**src/rtl/inst_fetch.sv**
```systemverilog
`default_nettype none
//==============================================================================
// Module      : inst_fetch
// Description : Instruction fetch unit. Drives the instruction-memory address
//               from the PC, registers the returned word for decode, handles
//               branch redirect, decode stall and halt detection with
//               Start/Done sequencing.
//               Optional fetch counter enabled by defining FETCH_CNT_EN.
// Revision    : 1.0 - initial release
//==============================================================================
module inst_fetch #(
    parameter logic [9:0] START_ADDR = 10'd0,
    parameter logic [8:0] HALT_WORD  = 9'b111111111
`ifdef FETCH_CNT_EN
    ,
    parameter int         CNT_W      = 16
`endif
) (
    input  logic        Clk,
    input  logic        ResetN,
    input  logic        Start,
    input  logic        Stall,
    input  logic        BranchTaken,
    input  logic [9:0]  BranchTarget,
    input  logic [8:0]  Instruction,
    output logic [9:0]  Address,
    output logic [8:0]  InstOut,
    output logic        InstValid,
    output logic        Done
`ifdef FETCH_CNT_EN
    ,
    output logic [CNT_W-1:0] InstCount
`endif
);

    typedef enum logic [1:0] {
        S_IDLE   = 2'd0,
        S_RUN    = 2'd1,
        S_HALTED = 2'd2
    } state_t;

    state_t     r_state;
    state_t     w_state_nxt;
    logic [9:0] r_pc;
    logic [9:0] w_pc_nxt;
    logic [8:0] r_inst;
    logic [8:0] w_inst_nxt;
    logic       r_valid;
    logic       w_valid_nxt;
    logic       r_done;
    logic       w_done_nxt;
`ifdef FETCH_CNT_EN
    logic [CNT_W-1:0] r_cnt;
    logic [CNT_W-1:0] w_cnt_nxt;
`endif

    assign Address   = r_pc;
    assign InstOut   = r_inst;
    assign InstValid = r_valid;
    assign Done      = r_done;
`ifdef FETCH_CNT_EN
    assign InstCount = r_cnt;
`endif

    // State and datapath registers; reset acts immediately, without a clock edge.
    always_ff @(posedge Clk or negedge ResetN) begin
        if (!ResetN) begin
            r_state <= S_IDLE;
            r_pc    <= START_ADDR;
            r_inst  <= 9'd0;
            r_valid <= 1'b0;
            r_done  <= 1'b0;
`ifdef FETCH_CNT_EN
            r_cnt   <= '0;
`endif
        end else begin
            r_state <= w_state_nxt;
            r_pc    <= w_pc_nxt;
            r_inst  <= w_inst_nxt;
            r_valid <= w_valid_nxt;
            r_done  <= w_done_nxt;
`ifdef FETCH_CNT_EN
            r_cnt   <= w_cnt_nxt;
`endif
        end
    end

    // Next-state and datapath decisions; everything holds unless a rule fires.
    always_comb begin
        w_state_nxt = r_state;
        w_pc_nxt    = r_pc;
        w_inst_nxt  = r_inst;
        w_valid_nxt = r_valid;
        w_done_nxt  = r_done;
`ifdef FETCH_CNT_EN
        w_cnt_nxt   = r_cnt;
`endif
        case (r_state)
            S_IDLE: begin
                w_valid_nxt = 1'b0;
                w_done_nxt  = 1'b0;
                if (Start) begin
                    w_state_nxt = S_RUN;
                    w_pc_nxt    = START_ADDR;
`ifdef FETCH_CNT_EN
                    w_cnt_nxt   = '0;
`endif
                end
            end
            S_RUN: begin
                // Priority: branch squashes, then stall freezes, then halt, then fetch.
                if (BranchTaken) begin
                    w_pc_nxt    = BranchTarget;
                    w_valid_nxt = 1'b0;
                end else if (Stall) begin
                    w_pc_nxt    = r_pc;
                end else if (Instruction == HALT_WORD) begin
                    // Halt word is consumed here and never handed to decode.
                    w_state_nxt = S_HALTED;
                    w_done_nxt  = 1'b1;
                    w_valid_nxt = 1'b0;
                end else begin
                    w_inst_nxt  = Instruction;
                    w_valid_nxt = 1'b1;
                    w_pc_nxt    = r_pc + 10'd1;
`ifdef FETCH_CNT_EN
                    w_cnt_nxt   = r_cnt + CNT_W'(1);
`endif
                end
            end
            S_HALTED: begin
                w_valid_nxt = 1'b0;
                w_done_nxt  = 1'b1;
                if (Start) begin
                    w_state_nxt = S_RUN;
                    w_pc_nxt    = START_ADDR;
                    w_done_nxt  = 1'b0;
`ifdef FETCH_CNT_EN
                    w_cnt_nxt   = '0;
`endif
                end
            end
            default: begin
                w_state_nxt = S_IDLE;
                w_valid_nxt = 1'b0;
                w_done_nxt  = 1'b0;
            end
        endcase
    end

endmodule
`default_nettype wire

```
**config.mk**
```make
export PLATFORM = ihp-sg13g2
export DESIGN_NAME = inst_fetch
export DESIGN_NICKNAME = d
export VERILOG_FILES = /design/src/rtl/inst_fetch.sv
export SDC_FILE = /design/constraint.sdc
export NUM_CORES = 1
export LEC_CHECK = 0
export ABC_AREA = 0
export BUFFER_PORTS_ARGS = -buffer_cell sg13g2_buf_2
export CAP_MARGIN = 10
export CORE_MARGIN = 20
export CORE_UTILIZATION = 46
export DETAILED_ROUTE_END_ITERATION = 8
export GPL_TIMING_DRIVEN = 0
export PLACE_DENSITY = 0.74
export SETUP_SLACK_MARGIN = 0.2
export SLEW_MARGIN = 5
export SYNTH_ARGS = -nofsm -noshare
export SYNTH_HDL_FRONTEND = slang
export SYNTH_SLANG_ARGS = --single-unit
```
**constraint.sdc**
```tcl
create_clock -name Clk -period 1.23 [get_ports Clk]
set_input_delay 0.369 -clock Clk [delete_from_list [all_inputs] [get_ports Clk]]
set_output_delay 0.369 -clock Clk [all_outputs]
set_load 0.005 [all_outputs]
```
==> results of run 1 <==
cell usage after synthesis:
library cell    n  area (µm²)
nor2_2          1        10.9
nand3_1         3        27.2
a21oi_1         6        54.4
a22oi_1         7        75.9
and2_2          1        10.9
and3_1          1        12.7
nor3_2          1        16.3
nor2_1         11        79.8
nand2b_2        2        29.0
or4_1           1        14.5
nand2_2         1        10.9
or2_1           1        9.07
and2_1          5        45.4
o21ai_1        22         200
buf_2           1        9.07
nor2b_1         3        27.2
nand4_1         2        21.8
buf_8           2        47.2
nand2_1         4        29.0
dfrbpq_1       23        1130
and4_1          2        29.0
nor2b_2         1        12.7
nand2b_1        1        9.07
nor3_1          4        36.3
dlygate4sd2_1   1        14.5
inv_1           8        43.5
mux2_1          8         145
buf_4           2        29.0
a21o_1          3        38.1
what timing repair did:
action / 4_1_cts / 5_1_grt
endpoints found under the setup margin: 18 / 16
hold endpoints to repair: 0 / 0
resized for setup: 23 / 7
setup buffers: 9 / 8
pin swaps: 13 / 2
worst max-delay path: cells and delay by family (launching register included):
| kind | cells | cell delay (ns) |
|---|---|---|
| buffers and inverters | 2 | 0.16 |
| and+or+nand+nor | 1 | 0.14 |
| muxes | 1 | 0.19 |
| DFF | 1 | 0.20 |
| AOI/OAI and AO/OA | 3 | 0.28 |
cell families after synthesis:
family / Yosys count
compound gates: 38
buf+inv: 14
flops: 23
mux: 8
simple gates: 45
cell type report:
cell class,instances,area [µm²]
Clock buffer,5,45.4
Inverter,8,45.4
Clock inverter,1,5.44
Multi-Input combinational cell,91,947
Fill cell,213,1370
Buffer,6,109
Sequential cell,23,1140
Timing Repair Buffer,71,786
power breakdown:
part / switching [µW] / internal, µW
combinational: 185 / 252
clock: 157 / 83.9
sequential: 79.4 / 1180
per-stage QoR:
stage | std cells | hold slack (ns) | setup slack (ns)
6_report | 205 | 0.295 | 0.151
5_1_grt | 205 | 0.314 | 0.0855
4_1_cts | 197 | 0.299 | 0.144
3_5_place_dp | 182 | 0.280 | -0.245
3_3_place_gp | 172 | 0.277 | -0.0140
2_1_floorplan | 128 | 0.271 | 0.162
layout by cell type (no fill, tap or decap), types with 2 or more instances in the layout:
cell / synthesis / layout
mux2_1: 8 / 8
nand4_1: 2 / 2
inv_1: 8 / 8
nand2b_2: 2 / 2
a21o_1: 3 / 3
and2_1: 5 / 5
nand2_1: 4 / 4
nor2b_1: 3 / 3
buf_2: 1 / 50
buf_4: 2 / 4
dfrbpq_2: 0 / 5
a21oi_1: 6 / 6
buf_8: 2 / 4
a22oi_1: 7 / 7
nand3_1: 3 / 3
o21ai_1: 22 / 22
buf_16: 0 / 4
buf_1: 0 / 19
nor2_1: 11 / 11
nor3_1: 4 / 4
dfrbpq_1: 23 / 18
flip-flops by register name, summed over array words and instances (netlist names):
| register | cells |
|---|---|
| Address | 10 |
| Done | 1 |
| InstOut | 9 |
| InstValid | 1 |
| r_state | 2 |
worst paths after layout:
kind	startpoint	end	slack [ns]
min	InstOut[7]$_DFFE_PN0P_	InstOut[7]$_DFFE_PN0P_	0.30
min reg2reg	InstOut[7]$_DFFE_PN0P_	InstOut[7]$_DFFE_PN0P_	0.30
min in group asynchronous	ResetN	r_state[0]$_DFFE_PN0P_	0.53
max in group asynchronous	ResetN	Address[7]$_DFFE_PN0P_	0.41
max reg2reg	r_state[0]$_DFFE_PN0P_	Address[7]$_DFFE_PN0P_	0.15
max	r_state[0]$_DFFE_PN0P_	Address[7]$_DFFE_PN0P_	0.15
layer usage:
metal / vias up / GRT usage [%] / part of all wire [%]
Metal3: 36 / 8.84 / 39
Metal2: 587 / 17.1 / 58
Metal5: - / 0 / 0
Metal1: 622 / - / -
Metal4: 0 / 0 / 2.6
==> impl_metrics.json, run 1 <==
{
  "cts.sink_count": 23,
  "routed_via_density": 6.07,
  "synth_comb_area_leader": "simple AND/OR/NAND/NOR gates",
  "taps": 0,
  "wire_per_inst_um": 26.6,
  "yosys.area_share.simple_pct": 19.5,
  "fin_total_pwr_uw": 1930,
  "fin_worst_skew_ns": 0.0110,
  "cts_buffer_depth": 2,
  "dr.first_iter.drc_count": 86,
  "synthCells": 128,
  "synth_xor_xnor_area_share_pct": 0,
  "setup_tns_ns": 0,
  "end_kind": "register",
  "slowest_stage": "dfrbpq_2",
  "reg2reg_depth": 7,
  "ys_seq_elements": 23,
  "post-route-period-util_pct": 87.8,
  "grtUsageTotal_pct": 6.21,
  "muxShareOfSynthArea_pct": 6.55,
  "post-route-util_pct": 69.2,
  "max_freq_mhz": 926,
  "io_pins": 45,
  "cp.required_ns": 1.31,
  "wl_metal3_um": 2140,
  "cts_tree": "built",
  "seq_area_frac_synth_pct": 50.9,
  "hold_class": "reg2reg",
  "leakagePower_uw": 0.111,
  "yosys_warnings": 1,
  "yosysUniqueCellTypes": 29,
  "rsz0062_at_grt": "yes",
  "clkSlewWorstSetupHoldPaths_ns": 0.06,
  "synth_compound_area_share_pct": 16.6,
  "design_area_mm2": 0.00307,
  "grt_max_degree": 9,
  "hold_viol": 0,
  "insertion_delay_ns": 0.21,
  "dieArea_mm2": 0.0120,
  "powerDensity_mw_per_mm2": 629,
  "antenna_found_initial": 0,
  "initial_utilization_pct": 49.9,
  "cts_root_buf": "buf_2",
  "status": "complete, no violations",
  "critPathKind": "reg2reg",
  "die_h_um": 109,
  "min_period_ns": 1.08,
  "dpl.hpwl_um": 4030,
  "slowest_delay_ns": 0.20,
  "finalSetupViolCount": 0,
  "path_max_fanout": 8,
  "area_growth_pct": 38.7,
  "postRouteAntennaNets": 0,
  "ir_worst_vdd_v": 0.00521,
  "max_slew_margin_pct": 90.9,
  "post_dp_cell_area_mm2": 0.00270,
  "portBuffers": 44,
  "max-cap-violations": 0,
  "max_slew.worst_pin.slew_ns": 0.228,
  "wl_metal4_um": 142,
  "fp-row-count": 17,
  "cpMostUsedCell": "o21ai_1",
  "start_kind": "register",
  "report.final.slew_viol_count": 0,
  "n_antenna_cell": 0,
  "gp_congestion": 0.526,
  "dr.pass1.iters": 4,
  "netlist_area_mm2": 0.00222,
  "grt_pass1_vias": 1206,
  "drc": 0,
  "crit_path_cell_trace": "nor2b_2, mux2_1, a21o_1, buf_8, buf_16, o21ai_1, o21ai_1",
  "critical_path_arrival_ns": 1.16,
  "h-tree-depth": 2,
  "metal2Wirelength_um": 3170,
  "grt_pass1_wl_um": 8090,
  "overflow": 0,
  "syn_area_per_cell_um2": 17.3,
  "nets": 230,
  "drive_gt1_share_pct": 37.1,
  "synth_nets": 152,
  "ctsHoldBuffers": 0,
  "cts_inserted_buffers": 5,
  "detailroute.via_count": 1245,
  "whs_path_depth": 2,
  "finalWirelength_um": 5450,
  "core-area_mm2": 0.00444,
  "die_w_um": 109,
  "drv_fanout": 0
}
Power figures use the tool's default switching activity.
==> inputs of run 2 (changes only) <==
--- a/config.mk
+++ b/config.mk
@@ -12,7 +12,8 @@
 export CORE_UTILIZATION = 46
 export DETAILED_ROUTE_END_ITERATION = 8
 export GPL_TIMING_DRIVEN = 0
-export PLACE_DENSITY = 0.74
+export PLACE_DENSITY_LB_ADDON = 0.15
+export REMOVE_ABC_BUFFERS = 1
 export SETUP_SLACK_MARGIN = 0.2
 export SLEW_MARGIN = 5
 export SYNTH_ARGS = -nofsm -noshare
==> impl_metrics.json, run 2 (same netlist as run 1, synthesis figures left out) <==
{
  "status": "complete, no violations",
  "start_kind": "register",
  "grt_util_metal2_pct": 15.5,
  "hold_class": "reg2reg",
  "path_max_fanout": 8,
  "grt_pass1_wl_um": 7790,
  "core-area_mm2": 0.00444,
  "cp.required_ns": 1.31,
  "max-cap-violations": 0,
  "portBuffers": 44,
  "fin_worst_skew_ns": 0.00798,
  "critPathKind": "reg2reg",
  "initial_utilization_pct": 49.9,
  "max_slew.worst_pin.slew_ns": 0.248,
  "finalWirelength_um": 5130,
  "grt_max_degree": 9,
  "dieArea_mm2": 0.0120,
  "overflow": 0,
  "cts_buffer_depth": 2,
  "insertion_delay_ns": 0.21,
  "final_common_cell": "buf_2",
  "grt_util_metal4_pct": 0.119,
  "post-route-util_pct": 68.7,
  "gp_congestion": 0.511,
  "ir_worst_vdd_v": 0.00303,
  "busiest_layer": "Metal2",
  "cts.sink_count": 23,
  "io_pins": 45,
  "die_w_um": 109,
  "grt_pass1_vias": 1151,
  "max_slew_margin_pct": 90.1,
  "final_cell_mix": "44 x buf_2, 22 x o21ai_1, 22 x buf_1, 19 x dfrbpq_1",
  "dr.first_iter.drc_count": 63,
  "cts_tree": "built",
  "drv_fanout": 0,
  "drc": 0,
  "postRouteAntennaNets": 0,
  "detailroute.via_count": 1176,
  "min_period_ns": 1.08,
  "cts_root_buf": "buf_2",
  "area_growth_pct": 37.8,
  "powerDensity_mw_per_mm2": 625,
  "post-route-period-util_pct": 87.7,
  "grtUsagemetal3_pct": 8.72,
  "nets": 227,
  "fp-row-count": 17,
  "h-tree-depth": 2,
  "antenna_found_initial": 0,
  "n_antenna_cell": 0,
  "taps": 0,
  "leakagePower_uw": 0.112,
  "dr.pass1.iters": 4,
  "drive_gt1_share_pct": 34.7,
  "grtUsageTotal_pct": 5.86,
  "critical_path_arrival_ns": 1.16,
  "clkSlewWorstSetupHoldPaths_ns": 0.06,
  "wire_per_inst_um": 25.4,
  "max_freq_mhz": 927,
  "report.final.slew_viol_count": 0,
  "rsz0062_at_grt": "yes",
  "hold_viol": 0,
  "dpl.hpwl_um": 3720,
  "fin_total_pwr_uw": 1910,
  "end_kind": "register",
  "cts_inserted_buffers": 5,
  "routed_via_density": 5.82,
  "largest_reg_flops": 10,
  "die_h_um": 109,
  "finalSetupViolCount": 0
}
==> run 2: changes by cell type in the layout (fill, tap and decap cells not counted), sizes merged <==
| cell | change |
|---|---|
| dlygate4sd2 | -1 |
| buf | -2 |
==> run 2: path summary, 6_finish.rpt <==
path                            cells after the start              startpoint  slack [ns]                     end
max in group asynchronous                           3                  ResetN        0.45  InstOut[4]$_DFFE_PN0P_
worst max-delay path                                8  r_state[0]$_DFFE_PN0P_        0.15  InstOut[2]$_DFFE_PN0P_
worst min-delay path                                2  InstOut[3]$_DFFE_PN0P_        0.30  InstOut[3]$_DFFE_PN0P_
min in group asynchronous                           2                  ResetN        0.46  Address[2]$_DFFE_PN0P_
worst max register to register                      8  r_state[0]$_DFFE_PN0P_        0.15  InstOut[2]$_DFFE_PN0P_
worst min register to register                      2  InstOut[3]$_DFFE_PN0P_        0.30  InstOut[3]$_DFFE_PN0P_
==> run 2: power breakdown <==
group	total, µW	switching (µW)	internal [µW]
logic	415	178	237
registers	1250	74.1	1170
clock network	244	160	84.0
total	1910	412	1490
==> run 2: metal layers <==
layer,vias to the layer above,wire length [µm]
Metal1,616,-
Metal2,532,2840
Metal3,28,2170
Metal4,0,121
Metal5,-,0
==> run 2: layout make-up <==
cell class,count,area [µm²]
clock buffers,5,45.4
clock inverters,1,5.44
repair buffers,74,864
flip-flops and latches,23,1130
inverters,8,56.2
fillers,215,1390
multi-input cells,91,947
==> run 2: worst max-delay path, cell delays in order (launching register included) <==
cell and delay, ns:
dfrbpq_2 0.20, nor2b_2 0.13, buf_2 0.11, nand2_2 0.06, buf_8 0.08, nor2_2 0.07
nand2b_2 0.08, buf_8 0.10, mux2_1 0.14
==> run 2: through the flow <==
step / cells / TNS (ns) / area, µm² / setup WS, ns / hold slack [ns]
finish: 202 / 0 / 3050 / 0.152 / 0.300
global route: 202 / 0 / 3050 / 0.0747 / 0.319
CTS: 200 / 0 / 3040 / 0.182 / 0.300
detailed placement: 178 / -8.51 / 2600 / -0.573 / 0.282
global placement: 166 / -3.35 / 2510 / -0.245 / 0.275
floorplan: 122 / 0 / 2120 / 0.0742 / 0.271
==> run 2: what timing repair did <==
item | in CTS | in global routing
setup buffers | 16 | 2
gates resized for setup | 33 | 1
hold buffers | 0 | 0
endpoints found under the setup margin | 20 | 19
pin swaps | 11 | 2
endpoints found under the hold margin | 0 | 0
==> inputs of run 3 (changes only) <==
--- a/config.mk
+++ b/config.mk
@@ -12,10 +12,10 @@
 export CORE_UTILIZATION = 46
 export DETAILED_ROUTE_END_ITERATION = 8
 export GPL_TIMING_DRIVEN = 0
+export HOLD_SLACK_MARGIN = 0.02
 export PLACE_DENSITY_LB_ADDON = 0.15
 export REMOVE_ABC_BUFFERS = 1
-export SETUP_SLACK_MARGIN = 0.2
-export SLEW_MARGIN = 5
+export SETUP_SLACK_MARGIN = 0.3
 export SYNTH_ARGS = -nofsm -noshare
 export SYNTH_HDL_FRONTEND = slang
 export SYNTH_SLANG_ARGS = --single-unit
==> impl_metrics.json, run 3 (same netlist as run 1, synthesis figures left out) <==
{
  "status": "complete, no violations",
  "finalSetupViolCount": 0,
  "h-tree-depth": 2,
  "powerDensity_mw_per_mm2": 620,
  "leakagePower_uw": 0.110,
  "ctsHoldBuffers": 0,
  "detailroute.via_count": 1197,
  "max_slew.worst_pin.slew_ns": 0.242,
  "switching_power_uw": 418,
  "cts_inserted_buffers": 5,
  "crit_path_cell_trace": "nor2b_2, buf_2, nand2_2, buf_8, nor2_2, nand2b_2, buf_8, mux2_1",
  "grt_max_degree": 9,
  "swShare_pct": 21.6,
  "die_h_um": 109,
  "rsz0062_at_grt": "yes",
  "dpl.hpwl_um": 3720,
  "taps": 0,
  "area_growth_pct": 40.5,
  "n_antenna_cell": 0,
  "fp-row-count": 17,
  "grtUsageTotal_pct": 5.92,
  "max_slew_margin_pct": 90.4,
  "fin_cells": 206,
  "post-route-util_pct": 70.1,
  "dr.pass1.iters": 4,
  "ir_worst_vdd_v": 0.00265,
  "hold_class": "reg2reg",
  "slowest_delay_ns": 0.20,
  "comb_power_share_pct": 22.4,
  "clkSlewWorstSetupHoldPaths_ns": 0.06,
  "critPathKind": "reg2reg",
  "min_period_ns": 1.07,
  "initial_utilization_pct": 49.9,
  "cts_root_buf": "buf_2",
  "grt_pass1_vias": 1144,
  "internal_power_uw": 1510,
  "postRouteAntennaNets": 0,
  "finalWirelength_um": 5290,
  "critical_path_arrival_ns": 1.15,
  "power.clock.fraction_pct": 12.6,
  "grt_pass1_wl_um": 7880,
  "start_kind": "register",
  "cp.required_ns": 1.31,
  "insertion_delay_ns": 0.21,
  "core-area_mm2": 0.00444,
  "cts_buffer_depth": 2,
  "final_cell_mix": "45 x buf_2, 24 x buf_1, 22 x o21ai_1, 12 x dfrbpq_1, 12 x buf_8",
  "die_w_um": 109,
  "report.final.slew_viol_count": 0,
  "wire_per_inst_um": 25.7,
  "antenna_found_initial": 0,
  "dr.first_iter.drc_count": 61,
  "dieArea_mm2": 0.0120,
  "slowest_stage": "dfrbpq_2",
  "end_kind": "register",
  "fin_worst_skew_ns": 0.00946,
  "cpMostUsedCell": "buf_8",
  "gp_congestion": 0.511,
  "hold_viol": 0,
  "drv_fanout": 0,
  "cts_tree": "built",
  "drive_gt1_share_pct": 38.8,
  "drc": 0,
  "power.share.sequential_pct": 64.9,
  "portBuffers": 44,
  "nets": 231,
  "post-route-period-util_pct": 87.2,
  "routed_via_density": 5.81,
  "path_max_fanout": 8,
  "max_freq_mhz": 933,
  "overflow": 0,
  "placedCellCount": 178,
  "whs_path_depth": 2,
  "final_common_cell": "buf_2",
  "max-cap-violations": 0,
  "reg2reg_depth": 8,
  "io_pins": 45,
  "cts.sink_count": 23,
  "largest_reg_flops": 10
}
[run 3: worst max-delay path: cells and delay by family (launching register included)]
kind	cells	cell delay [ns]
muxes	1	0.14
DFF	1	0.20
buffers and inverters	3	0.29
and+or+nand+nor	4	0.34
[run 3: power by group through the flow]
stage               combinational, µW  sequential, µW  clock [µW]
global route                      471            1270         281
global placement                  316            1250           0
floorplan                         144            1250           0
detailed placement                335            1260           0
CTS                               415            1250         249
finish                            433            1250         244
[run 3: layout make-up]
type | count | area (µm²)
fill | 207 | 1330
multi-input combinational | 91 | 949
inverter | 8 | 56.2
clock inverter | 1 | 5.44
sequential | 23 | 1150
timing repair buffer | 78 | 911
clock buffer | 5 | 45.4
[run 3: per-stage QoR]
step | setup WS (ns) | hold slack, ns | cell area (µm²) | power [µW] | setup TNS (ns)
floorplan | 0.0742 | 0.271 | 2120 | 1390 | 0
global placement | -0.245 | 0.275 | 2510 | 1570 | -3.35
detailed placement | -0.573 | 0.282 | 2600 | 1590 | -8.51
CTS | 0.182 | 0.300 | 3050 | 1910 | 0
global route | 0.0747 | 0.319 | 3110 | 2020 | 0
finish | 0.158 | 0.300 | 3110 | 1930 | 0
[run 3: what timing repair did]
| item | in CTS | in global routing |
|---|---|---|
| endpoints found under the setup margin | 26 | 30 |
| pin swaps | 20 | 2 |
| gates resized for setup | 38 | 7 |
| hold endpoints to repair | 0 | 0 |
| setup buffers | 17 | 5 |
[run 3: path summary, 6_finish.rpt]
| check | slack, ns | to | start |
|---|---|---|---|
| min in group asynchronous | 0.46 | Address[2]$_DFFE_PN0P_ | ResetN |
| worst max-delay path | 0.16 | InstOut[2]$_DFFE_PN0P_ | r_state[0]$_DFFE_PN0P_ |
| max in group asynchronous | 0.45 | InstOut[4]$_DFFE_PN0P_ | ResetN |
| worst min-delay path | 0.30 | InstOut[3]$_DFFE_PN0P_ | InstOut[3]$_DFFE_PN0P_ |
| worst max register to register | 0.16 | InstOut[2]$_DFFE_PN0P_ | r_state[0]$_DFFE_PN0P_ |
| worst min register to register | 0.30 | InstOut[3]$_DFFE_PN0P_ | InstOut[3]$_DFFE_PN0P_ |
[run 3: metal layers]
metal   wire, µm  GRT usage (%)
Metal2      2890           15.7
Metal3      2250           8.78
Metal4       149          0.119
Metal5         0              0
